### src/rtl/store_log_pkg.sv
// Shared types and default constants for the store event logger.
package store_log_pkg;

    localparam int DEF_DEPTH = 8;
    localparam int DEF_TS_W  = 16;
    localparam int DEF_SEQ_W = 10;

    // Ceiling of the saturating drop counter.
    localparam logic [7:0] DROP_SAT = 8'd255;

    // One logged store event at the default widths.
    typedef struct packed {
        logic [DEF_TS_W-1:0]  ts;
        logic [DEF_SEQ_W-1:0] seq;
    } store_evt_t;

endpackage

### src/rtl/store_log_fifo.sv
// Single-clock FIFO of event records with push/pop/level.
// The caller gates push/pop: pop only when non-empty, push only when not
// full or together with a pop. A full FIFO with push and pop on the same
// edge writes into the slot being vacated, so the level stays at DEPTH.
module store_log_fifo
    import store_log_pkg::*;
#(
    parameter int  DEPTH = DEF_DEPTH,
    parameter type T     = store_evt_t
) (
    input  logic                   clk,
    input  logic                   rst_n,
    input  logic                   push_i,
    input  logic                   pop_i,
    input  T                       data_i,
    output T                       head_o,
    output logic [$clog2(DEPTH):0] level_o,
    output logic                   full_o
);

    localparam int PTR_W = $clog2(DEPTH);
    localparam int LVL_W = PTR_W + 1;
    localparam logic [PTR_W-1:0] PTR_ONE = PTR_W'(1);
    localparam logic [LVL_W-1:0] LVL_ONE = LVL_W'(1);
    localparam logic [LVL_W-1:0] LVL_FULL = LVL_W'(DEPTH);

    T                 mem_q [DEPTH];
    logic [PTR_W-1:0] wr_ptr_q;
    logic [PTR_W-1:0] rd_ptr_q;
    logic [LVL_W-1:0] level_q;
    logic [LVL_W-1:0] level_d;

    // Next occupancy: push adds one, pop removes one, both leave it unchanged.
    always_comb begin
        // NOTE: every always_comb output gets a default first so no path leaves it unassigned (no latch).
        level_d = level_q;
        case ({push_i, pop_i})
            2'b10:   level_d = level_q + LVL_ONE;
            2'b01:   level_d = level_q - LVL_ONE;
            default: level_d = level_q;
        endcase
    end

    // Pointers and level; pointers wrap naturally at DEPTH.
    always_ff @(posedge clk or negedge rst_n) begin
        // NOTE: state uses non-blocking assignments so every register samples pre-edge values.
        if (!rst_n) begin
            wr_ptr_q <= '0;
            rd_ptr_q <= '0;
            level_q  <= '0;
        end else begin
            if (push_i) wr_ptr_q <= wr_ptr_q + PTR_ONE;
            if (pop_i)  rd_ptr_q <= rd_ptr_q + PTR_ONE;
            level_q <= level_d;
        end
    end

    // Storage array write port.
    always_ff @(posedge clk) begin
        // NOTE: the data array is deliberately not reset; validity is tracked by level_q alone.
        if (push_i) mem_q[wr_ptr_q] <= data_i;
    end

    assign head_o  = mem_q[rd_ptr_q];
    assign level_o = level_q;
    assign full_o  = (level_q == LVL_FULL);

endmodule

### src/rtl/store_event_logger.sv
// Timestamps and sequence-numbers each sampled store strobe, buffers the
// records in a FIFO and presents them over a valid/ready port.
// Optional feature macro: STORE_LOG_DROP_CNT_EN enables the saturating
// drop counter; without it drop_count is tied to zero and drops show up
// only as gaps in evt_seq.
module store_event_logger
    import store_log_pkg::*;
#(
    parameter int DEPTH = DEF_DEPTH,
    parameter int TS_W  = DEF_TS_W,
    parameter int SEQ_W = DEF_SEQ_W
) (
    input  logic                   clk,
    input  logic                   rst_n,
    input  logic                   store_i,
    output logic                   evt_valid,
    input  logic                   evt_ready,
    output logic [TS_W-1:0]        evt_ts,
    output logic [SEQ_W-1:0]       evt_seq,
    output logic [$clog2(DEPTH):0] fifo_level,
    output logic [7:0]             drop_count
);

    // Record at this instance's widths.
    typedef struct packed {
        logic [TS_W-1:0]  ts;
        logic [SEQ_W-1:0] seq;
    } evt_t;

    localparam logic [TS_W-1:0]  TS_ONE  = TS_W'(1);
    localparam logic [SEQ_W-1:0] SEQ_ONE = SEQ_W'(1);

    logic [TS_W-1:0]  ts_q;
    logic [TS_W-1:0]  ts_d;
    logic [SEQ_W-1:0] seq_q;
    logic [SEQ_W-1:0] seq_d;
    logic             fifo_full;
    logic             push;
    logic             pop;
    evt_t             new_evt;
    evt_t             head;

    // Timestamp free-runs; sequence advances on every event, kept or dropped.
    always_comb begin
        ts_d  = ts_q + TS_ONE;
        seq_d = seq_q;
        if (store_i) seq_d = seq_q + SEQ_ONE;
    end

    // Timestamp and sequence counters.
    always_ff @(posedge clk or negedge rst_n) begin
        if (!rst_n) begin
            ts_q  <= '0;
            seq_q <= '0;
        end else begin
            ts_q  <= ts_d;
            seq_q <= seq_d;
        end
    end

    // Records carry the counter values from before this edge's increment.
    assign new_evt = '{ts: ts_q, seq: seq_q};

    assign evt_valid = (fifo_level != '0);
    assign pop       = evt_valid & evt_ready;
    assign push      = store_i & (~fifo_full | pop);

    store_log_fifo #(
        .DEPTH (DEPTH),
        .T     (evt_t)
    ) u_fifo (
        .clk     (clk),
        .rst_n   (rst_n),
        .push_i  (push),
        .pop_i   (pop),
        .data_i  (new_evt),
        .head_o  (head),
        .level_o (fifo_level),
        .full_o  (fifo_full)
    );

    // Head fields read zero when empty, which also gives clean reset values.
    assign evt_ts  = evt_valid ? head.ts  : '0;
    assign evt_seq = evt_valid ? head.seq : '0;

`ifdef STORE_LOG_DROP_CNT_EN
    logic       drop;
    logic [7:0] drop_cnt_q;
    logic [7:0] drop_cnt_d;

    assign drop = store_i & fifo_full & ~pop;

    // Count drops, holding at the ceiling.
    always_comb begin
        drop_cnt_d = drop_cnt_q;
        if (drop && (drop_cnt_q != DROP_SAT)) drop_cnt_d = drop_cnt_q + 8'd1;
    end

    // Drop counter register.
    always_ff @(posedge clk or negedge rst_n) begin
        if (!rst_n) drop_cnt_q <= '0;
        else        drop_cnt_q <= drop_cnt_d;
    end

    assign drop_count = drop_cnt_q;
`else
    assign drop_count = 8'd0;
`endif

endmodule

### config.mk
export PLATFORM = asap7
export DESIGN_NAME = store_event_logger
export DESIGN_NICKNAME = d
export VERILOG_FILES = /design/src/rtl/store_log_pkg.sv /design/src/rtl/store_log_fifo.sv /design/src/rtl/store_event_logger.sv
export SDC_FILE = /design/constraint.sdc
export NUM_CORES = 1
export LEC_CHECK = 0
export BUFFER_PORTS_ARGS = -buffer_cell BUFx2_ASAP7_75t_R
export CELL_PAD_IN_SITES_DETAIL_PLACEMENT = 1
export CELL_PAD_IN_SITES_GLOBAL_PLACEMENT = 2
export CORE_MARGIN = 1
export CORE_UTILIZATION = 30
export CORNER = BC
export CTS_CLUSTER_SIZE = 30
export DETAILED_ROUTE_END_ITERATION = 7
export HOLD_SLACK_MARGIN = 12.0
export PLACE_DENSITY = 0.68
export SYNTH_ARGS = -nofsm -noshare
export SYNTH_HDL_FRONTEND = slang
export SYNTH_SLANG_ARGS = --single-unit
export TNS_END_PERCENT = 20
### constraint.sdc
# times in ps, capacitances in fF
create_clock -name clk -period 460 [get_ports clk]
set_clock_uncertainty 5 [all_clocks]
set_input_delay 23 -clock clk [delete_from_list [all_inputs] [get_ports clk]]
set_output_delay 23 -clock clk [all_outputs]
set_load 2 [all_outputs]
==> results.json, run 1 <==
{
  "avgViaCountPerCell": 7.95,
  "hpwl_um": 2440,
  "critPathCaptureType": "output port",
  "synth_fa_ha_area_frac": 0.00117,
  "startpoint": "u_fifo.rd_ptr_q[2]",
  "cts_buffer_depth": 3,
  "stdcell_count": 1432,
  "nets": 1253,
  "cp_data_required_time_ps": 432,
  "cts_htree_levels": 1,
  "report.power.total_mw": 4.48,
  "avgRoutedWirePerCell_um": 2.93,
  "layout-drive-gt1-share": 0.221,
  "preCtsSetupSlack_ps": 167,
  "start_kind": "flip-flop",
  "synth_cell_types": 33,
  "final-max-slew-violation-count": 0,
  "cts_resized": 0,
  "grt_pass1_wl_um": 6210,
  "status": "finished clean",
  "cts.sinks": 244,
  "r2r_start": "u_fifo.level_o[2]",
  "dieArea_um2": 681,
  "routed_wl_um": 4200,
  "synth_comb_area_leader": "compound AO/OA/AOI/OAI gates",
  "crit_type": "flip-flop to output port",
  "leakagePower_nw": 105,
  "grt_overflow": 0,
  "cp_max_fo": 26,
  "die_y_um": 26.1,
  "cts_setup_buffers": 0,
  "start_util": 0.305,
  "dieWidth_um": 26.1,
  "synth-compound-area-share": 0.233,
  "clockRootBuffer": "BUFx8",
  "synthCells": 1261,
  "synth_area_um2": 174,
  "tns_ps": 0,
  "rsz0062_at_grt": "no",
  "grt_max_degree": 55,
  "syn2layout_area_growth_pct": 2.72,
  "yosysSeqAreaShare": 0.427,
  "drv_cap": 0,
  "hold_viol": 0,
  "n_antenna_cell": 0,
  "first_iter_violations": 179,
  "slew-limit-headroom": 0.368,
  "vias": 11389,
  "fmax_mhz": 2760,
  "clk_latency_ps": 66,
  "synth_warnings": 1,
  "ir_worst_vdd_uv": 6410,
  "yosys.area_share.xor_xnor": 0.0221,
  "finalWorstPathRequiredPeriod_ps": 363,
  "period_share": 0.789,
  "io_pins": 43,
  "final_antenna_net_count": 0,
  "dr.pass1.iters": 4,
  "setup_viol": 0,
  "place_inst": 1394,
  "io_buffers": 34,
  "worstHoldPathType": "input port to async pin",
  "cts_made_buffers": 15,
  "grt_pass1_vias": 10238,
  "drc_errors": 0,
  "powerDensity_mw_per_mm2": 25000,
  "cts_tree": "done",
  "finalWorstSetupSlack_ps": 97.3,
  "clkSlewWorstSetupHoldPaths_ps": 15,
  "core_um2": 571,
  "syn_avg_cell_area_um2": 0.138,
  "rows": 88,
  "place_congestion": 0.531,
  "arrival_ps": 335,
  "worst_pin_slew_ps": 202,
  "ys_ff_latch": 244,
  "post-route-util": 0.313,
  "grt.total_usage": 0.0735,
  "synthSimpleGateAreaFrac": 0.225,
  "ff2ff_setup_slack_ps": 152
}
-- where the power goes --
part           total, mW  internal [mW]  leakage (nW)  switching, mW
combinational       1.99          0.932          65.3           1.06
clock              0.640          0.341          5.69          0.299
sequential          1.85           1.47          34.2          0.382
-- flip-flops by register name, indices dropped and copies added (netlist names) --
name / count
u_fifo.rd_ptr_q: 3
ts_q: 16
u_fifo.level_o: 4
seq_q: 10
u_fifo.mem_q: 208
u_fifo.wr_ptr_q: 3
-- layer usage --
| metal | routed length (um) | global-route usage | part of all wire |
|---|---|---|---|
| M4 | 202 | 0.0106 | 0.048 |
| M2 | 1890 | 0.186 | 0.45 |
| M6 | 0 | 0 | 0 |
| M7 | 0 | 0 | 0 |
| M3 | 2050 | 0.149 | 0.49 |
| M5 | 59 | 0.0103 | 0.014 |
-- synth_stat cells --
cell type      n  area [um2]
AND3x1       211        18.5
AOI21x1      208        24.3
DFFHQNx1     208        60.7
BUFx2         96        7.00
AND2x2        93        8.14
INVx1         66        2.89
AO21x1        56        4.90
NAND2x1       55        4.81
OA211x2       54        6.30
OR3x1         37        3.24
DFFASRHQNx1   36        13.6
AOI22x1       27        3.94
XOR2x2        19        3.05
BUFx6f        13        1.90
BUFx12f       10        2.62
BUFx3          9       0.787
OR4x1          9       0.919
NAND2x2        8        1.17
OR2x2          8       0.700
OAI21x1        7       0.816
AND4x1         5       0.510
XNOR2x2        5       0.802
BUFx4f         4       0.467
OR5x1          4       0.467
AND5x1         2       0.233
BUFx5          2       0.233
NOR2x1         2       0.175
OA21x2         2       0.204
AOI221x1       1       0.204
FAx1           1       0.204
NAND3x2        1       0.292
TIEHIx1        1      0.0437
TIELOx1        1      0.0437
-- area by class of cell --
cell class	count	area [um2]
clock inverters	3	0.292
clock buffers	22	5.57
flip-flops and latches	244	74.3
multi-input cells	815	83.8
repair buffers	62	4.91
fillers	2997	392
inverters	66	2.89
well taps	176	5.13
tie cells	44	1.92
-- per-stage QoR --
stage	cell area, um2	hold WS, ps
after global routing	179	19.5
after floorplan	176	1.10
final	179	19.8
after CTS	179	13.1
after detailed placement	172	30.1
after global placement	172	29.8
-- placed cells by master (no fill, tap or decap), drive strengths merged, types with 4 or more instances in the layout --
master and instances:
OR2 8, DFFASRHQN 36, BUF 84, XOR2 19, OAI21 7, AO21 56
TIELO 8, INV 69, AOI21 208, OR4 9, OR5 4, AND3 211
XNOR2 5, AOI22 27, TIEHI 36, OA211 54, DFFHQN 208, AND4 5
NAND2 63, AND2 93, OR3 37
-- what timing repair did --
item                                    CTS  global route
hold endpoints to repair                 43             5
endpoints found under the setup margin    0             0
hold buffers                             12             1
-- worst max-delay path, stage by stage (launching register included) --
cell         delay (ps)
DFFASRHQNx1          71
BUFx3                35
AND2x2               75
AOI22x1              26
AND3x1               24
BUFx2                18
-- final timing paths --
path | endpoint | cells after the start
max | evt_ts[3] | 5
min reg2reg | u_fifo.mem_q[0][1] | 1
max reg2reg | u_fifo.mem_q[5][11] | 5
max in group asynchronous | seq_q[7] | 5
min | ts_q[0] | 5
min in group clk | u_fifo.level_o[2] | 5
-- logic make-up after synthesis --
kind of cell | count (synthesis)
xor+xnor | 24
fa+ha+maj | 1
flops | 244
compound gates | 355
buf+inv | 200
other cells | 2
simple gates | 435
(Power assumes the default switching activity.)
==> run 2: changes to the inputs <==
Settings changed: ABC_AREA from default to 1.
Clock period 460 ps to 360 ps, I/O delays scaled along.
==> run 2 against run 1 <==
  * Critical path depth rose by 1
  * Register-to-register slack got worse by 76 ps
  * Sequential power rose by 3%
  * Cell area fell by 2.0%
  * Via count fell by 9.0%
  * Worst hold slack got worse by 2.6 ps
  * Synthesized cell count fell by 3.2%
  * Count of clock-buffer cells in the layout rose by 3
  * Setup slack got worse by 70 ps
  * Routed wire length fell by 12%
  * Combinational power rose by 12%
==> results.json, run 2 <==
{
  "tns_ps": 0,
  "ff2ff_setup_slack_ps": 77,
  "top_usage_layer": "M2",
  "avgRoutedWirePerCell_um": 2.60,
  "cts_setup_buffers": 0,
  "whs_ps": 17.2,
  "yosysSeqAreaShare": 0.447,
  "final_common_cell": "AO21x1",
  "cts_tree": "done",
  "die_y_um": 25.5,
  "rows": 86,
  "rr_worst_depth": 7,
  "slew-limit-headroom": 0.441,
  "grt_overflow": 0,
  "start_kind": "flip-flop",
  "async_reset_ff_frac": 0.148,
  "synth_warnings": 1,
  "dieArea_um2": 653,
  "start_util": 0.305,
  "drc_errors": 0,
  "crit_type": "flip-flop to output port",
  "clkSlewWorstSetupHoldPaths_ps": 14,
  "cts_hold_buffers": 11,
  "synth_area_um2": 166,
  "n_fill_cell": 2908,
  "final_cell_mix": "AO21x1 (225), DFFHQNx1 (208), INVx1 (155)",
  "layout-drive-gt1-share": 0.208,
  "yosysMostFrequentCell": "AO21x1",
  "arrival_ps": 310,
  "synthFlopType": "DFFHQNx1",
  "clk_latency_ps": 66,
  "vias": 10364,
  "io_buffers": 34,
  "ys_ff_latch": 244,
  "setup_viol": 0,
  "worstHoldPathType": "input port to async pin",
  "powerDensity_mw_per_mm2": 28400,
  "synth_top_area_share": 0.365,
  "cts_resized": 0,
  "synth_cell_types": 36,
  "final-max-slew-violation-count": 0,
  "critPathCaptureType": "output port",
  "grt.total_usage": 0.0685,
  "nets": 1248,
  "period_share": 0.925,
  "r2r_end": "u_fifo.mem_q[3][24]",
  "r2r_start": "u_fifo.level_o[0]",
  "ys_top_cells_by_area": "DFFHQNx1 (36%), AO21x1 (12%), DFFASRHQNx1 (8.2%), OA21x2 (6.5%), NOR2x1 (6.3%)",
  "grt_pass1_vias": 9732,
  "cts.sinks": 244,
  "reg.largest.list": "u_fifo.mem_q x208, ts_q x16, seq_q x10",
  "grt_pass1_wl_um": 5560,
  "synth_commonest_cells": "AO21x1 (225), DFFHQNx1 (208), INVx1 (155), NOR2x1 (119), OA21x2 (106)",
  "status": "finished clean",
  "use_m4": 0.00943,
  "rsz0062_at_grt": "no",
  "core_um2": 545,
  "synthCells": 1221,
  "grt_max_degree": 53,
  "place_congestion": 0.526,
  "finalWorstPathRequiredPeriod_ps": 333,
  "hpwl_um": 2270,
  "dieWidth_um": 25.5,
  "leakagePower_nw": 93.8,
  "first_iter_violations": 243,
  "cp_max_fo": 11,
  "routed_wl_um": 3700,
  "hold_viol": 0,
  "n_antenna_cell": 0,
  "largest_reg_flops": 208,
  "cp_data_required_time_ps": 337,
  "clockRootBuffer": "BUFx8",
  "io_pins": 43,
  "syn2layout_area_growth_pct": 5.37,
  "worst_pin_slew_ps": 179,
  "cts_made_buffers": 16,
  "groute.layer.m2.usage": 0.173,
  "dr.pass1.iters": 4,
  "final_antenna_net_count": 0,
  "max_flop_register": "u_fifo.mem_q",
  "cts_htree_levels": 1,
  "avgViaCountPerCell": 7.27,
  "drv_cap": 0,
  "ir_worst_vdd_uv": 5840,
  "fmax_mhz": 3000,
  "syn_avg_cell_area_um2": 0.136,
  "yosys.area.top_type": "DFFHQNx1",
  "cts_buffer_depth": 3,
  "gr-usage-m3": 0.138
}
[run 2: changes by cell type after synthesis, moves of 20 or more]
cell	previous run	this run
AOI21x1	208	4
OR3x1	37	0
AOI22x1	27	0
BUFx2	96	76
AND3x1	211	2
AOI221x1	1	36
NOR2x1	2	119
NAND2x1	55	90
AO221x1	0	28
INVx1	66	155
OA211x2	54	6
OA21x2	2	106
AND2x2	93	7
AO21x1	56	225
[run 2: layout make-up]
class / count / area (um2) / area share
Tap cell: 172 / 5.02 / 0.0286
Tie cell: 44 / 1.92 / 0.0110
Sequential cell: 244 / 74.3 / 0.424
Inverter: 159 / 7.01 / 0.0400
Clock buffer: 25 / 6.04 / 0.0344
Clock inverter: 3 / 0.262 / 0.00150
Multi-Input combinational cell: 710 / 75.1 / 0.428
Timing Repair Buffer: 68 / 5.64 / 0.0322
[run 2: cell families (layout without fill, tap and decap cells)]
family	count (synthesis)	after routing	synth area share
AO/OA/AOI/OAI	433	433	0.281
other	2	44	0.000526
AND/OR/NAND/NOR	251	251	0.145
flip-flops	244	244	0.447
XOR/XNOR	25	25	0.0242
adder cells (fa/ha/maj)	1	1	0.00123
buffers and inverters	265	255	0.101
[run 2: worst max-delay path by stage]
stage / slack (ps) / start / endpoint / cells past startpoint
4_1_cts: 26 / u_fifo.rd_ptr_q[1] / evt_ts[7] / 6
3_5_place_dp: 85 / u_fifo.level_o[2] / u_fifo.mem_q[3][25] / 7
2_1_floorplan: 145 / u_fifo.level_o[2] / u_fifo.level_o[2] / 9
5_1_grt: 15 / u_fifo.rd_ptr_q[1] / evt_ts[7] / 6
3_3_place_gp: 89 / u_fifo.level_o[2] / u_fifo.mem_q[3][25] / 7
6_report: 27 / u_fifo.rd_ptr_q[1] / evt_ts[3] / 6
[run 2: metrics by stage]
step / cell area (um2) / instances / power [mW] / util / worst slack (ps)
3_3_place_gp: 168 / 1386 / 4.17 / 0.308 / 89.1
5_1_grt: 175 / 1425 / 5.18 / 0.321 / 15.0
3_5_place_dp: 168 / 1386 / 4.19 / 0.308 / 84.8
6_report: 175 / 1425 / 4.98 / 0.321 / 26.9
2_1_floorplan: 168 / 1263 / 3.84 / - / 145
4_1_cts: 175 / 1425 / 5.03 / 0.321 / 25.6
[run 2: critical path, cell delays in order (launching register included)]
cell and delay [ps]:
DFFASRHQNx1 63, NOR2x1 47, INVx1 44, OA21x2 25, OA211x2 28, AOI211x1 15, BUFx2 20
[run 2: power by group]
part / switching (mW) / internal (mW) / total (mW)
Combinational: 1.18 / 1.05 / 2.22
Sequential: 0.247 / 1.66 / 1.91
Clock: 0.383 / 0.464 / 0.847
Total: 1.81 / 3.17 / 4.98
[run 2: layer usage]
metal | wire length, um | part of all wire
M2 | 1710 | 0.46
M3 | 1760 | 0.48
M4 | 163 | 0.044
M5 | 67 | 0.018
M6 | 0 | 0
M7 | 0 | 0
==> run 3: changes to the inputs <==
Settings changed: CORE_ASPECT_RATIO from default to 1.5, RECOVER_POWER from default to 100.
==> run 3 against run 2 <==
  * Total power is 2.4% lower
  * Fmax is 1.1% higher
  * Sequential cell count stayed put
  * Cell area is 0.33% lower
  * Count of clock-buffer cells in the layout is 5 lower
  * Global-route usage hardly changed
  * Via count is 0.71% lower
  * Routed wire length is 0.70% higher
  * Die area is 0.30% higher
  * Register-to-register slack worse by 46 ps
  * Utilization is 0.29 points lower
  * Critical path type is now flip-flop to flip-flop
  * Largest cell class is now sequential cells
==> results.json, run 3 (synthesis results as in run 2) <==
{
  "status": "finished clean",
  "leakagePower_nw": 91.3,
  "dieWidth_um": 21.2,
  "dr.pass1.iters": 4,
  "critPathSlowestCell": "NAND2x1",
  "avgRoutedWirePerCell_um": 2.54,
  "clockRootBuffer": "BUFx8",
  "place_area_um2": 170,
  "first_iter_violations": 209,
  "place_congestion": 0.529,
  "drc_errors": 0,
  "vias": 10290,
  "max_flop_register": "u_fifo.mem_q",
  "swShare": 0.367,
  "pwr-share-comb": 0.453,
  "grt_pass1_vias": 9819,
  "start_kind": "flip-flop",
  "crit_type": "flip-flop to flip-flop",
  "ir_worst_vdd_uv": 5490,
  "rows": 106,
  "internal_power_mw": 3.08,
  "hold_viol": 0,
  "wirelength_m2_um": 1510,
  "avgViaCountPerCell": 7.02,
  "io_buffers": 34,
  "die_y_um": 30.8,
  "hpwl_um": 2380,
  "rsz0062_at_grt": "no",
  "cts_buffer_depth": 3,
  "start_util": 0.303,
  "drv_cap": 0,
  "startpoint": "u_fifo.level_o[0]",
  "final_cell_mix": "AO21x1 (225), DFFHQNx1 (208), INVx1 (156)",
  "clk_latency_ps": 63,
  "worst_pin_slew_ps": 198,
  "syn2layout_area_growth_pct": 5.02,
  "place_inst": 1430,
  "powerDensity_mw_per_mm2": 27800,
  "max_stage_delay_ps": 94,
  "r2r_start": "u_fifo.level_o[0]",
  "grt_pass1_wl_um": 5620,
  "grt_max_degree": 55,
  "cp_data_required_time_ps": 415,
  "n_fill_cell": 2961,
  "reg.largest.list": "u_fifo.mem_q x208, ts_q x16, seq_q x10",
  "routed_wl_um": 3730,
  "cts_made_buffers": 14,
  "whs_ps": 16.8,
  "io_pins": 43,
  "wl_m4_um": 147,
  "critPathCaptureType": "flip-flop",
  "grt_overflow": 0,
  "m3_length_um": 2010,
  "final_common_cell": "AO21x1",
  "largest_reg_flops": 208,
  "arrival_ps": 384,
  "p_clk_frac": 0.155,
  "final_antenna_net_count": 0,
  "fmax_mhz": 3040,
  "cts_htree_levels": 1,
  "worstHoldPathType": "input port to async pin",
  "finalWorstPathRequiredPeriod_ps": 329,
  "period_share": 0.915,
  "regArea_um2": 74.3,
  "cp_max_fo": 27,
  "slew-limit-headroom": 0.380,
  "design_area_um2": 175,
  "switching_power_mw": 1.78,
  "dieArea_um2": 655,
  "report.power.total_mw": 4.86,
  "stdcell_count": 1466,
  "grt.total_usage": 0.0681,
  "n_antenna_cell": 0,
  "cts.sinks": 244,
  "clkSlewWorstSetupHoldPaths_ps": 15,
  "cts_tree": "done",
  "final-max-slew-violation-count": 0,
  "layout-drive-gt1-share": 0.199,
  "nets": 1251,
  "multi_input_area_um2": 74.1,
  "path_cells": "AND3x1 -> AOI21x1 -> AND2x2 -> NAND2x1 -> BUFx2 -> NOR2x1 -> AO21x1",
  "core_um2": 549,
  "setup_viol": 0,
  "power_frac_seq": 0.392,
  "tns_ps": 0
}
-- run 3: cell count changes in the layout (fill, tap and decap cells not counted), moves of 2 or more --
cell | previous run | this run
BUFx3 | 17 | 9
NAND2x1 | 90 | 99
NAND2x2 | 10 | 1
BUFx4f | 2 | 0
BUFx2 | 48 | 64
AND2x2 | 7 | 10
AND2x4 | 3 | 0
BUFx16f | 14 | 12
BUFx6f | 6 | 4
-- run 3: what timing repair did --
action	CTS	global route
resized for setup	0	0
hold buffers	12	0
setup buffers	0	0
endpoints found under the hold margin	51	0
-- run 3: power groups by stage --
| stage | sequential (mW) | clock, mW | combinational, mW |
|---|---|---|---|
| 3_5_place_dp | 1.94 | 0 | 2.25 |
| 6_report | 1.90 | 0.754 | 2.20 |
| 5_1_grt | 1.93 | 0.794 | 2.34 |
| 3_3_place_gp | 1.94 | 0 | 2.24 |
| 4_1_cts | 1.91 | 0.768 | 2.27 |
| 2_1_floorplan | 1.88 | 0 | 1.96 |
-- run 3: critical path: cells and delay by family (launching register included) --
| family | cells | cell delay (ps) |
|---|---|---|
| and+or+nand+nor | 4 | 174 |
| buffers and inverters | 1 | 53 |
| DFF | 1 | 48 |
| AOI/OAI and AO/OA | 2 | 38 |
-- run 3: per-stage QoR --
stage	setup slack (ps)	utilization
finish	30.5	0.318
global route	16.7	0.318
CTS	29.3	0.321
detailed placement	86.7	0.309
global placement	87.1	0.309
floorplan	145	-
-- run 3: cell type report --
cell class / count / share of cell area
Multi-Input combinational cell: 710 / 0.424
Timing Repair Buffer: 73 / 0.0329
Sequential cell: 244 / 0.425
Inverter: 159 / 0.0401
Tie cell: 44 / 0.0110
Clock inverter: 4 / 0.00326
Tap cell: 212 / 0.0354
Clock buffer: 20 / 0.0280
-- run 3: final timing paths --
path / slack (ps) / to / depth (start not counted)
worst max-delay path: 31 / u_fifo.mem_q[2][22] / 7
worst min-delay path: 17 / seq_q[0] / 5
worst max register to register: 31 / u_fifo.mem_q[2][22] / 7
worst min register to register: 38 / u_fifo.mem_q[5][10] / 2
max in group asynchronous: 292 / ts_q[0] / 5
min in group clk: 17 / seq_q[1] / 6
-- run 3: layer usage --
layer  share of wire  GRT usage
M2              0.41      0.148
M7                 0          0
M4             0.039    0.00856
M3              0.54      0.157
M6                 0          0
M5             0.015     0.0115
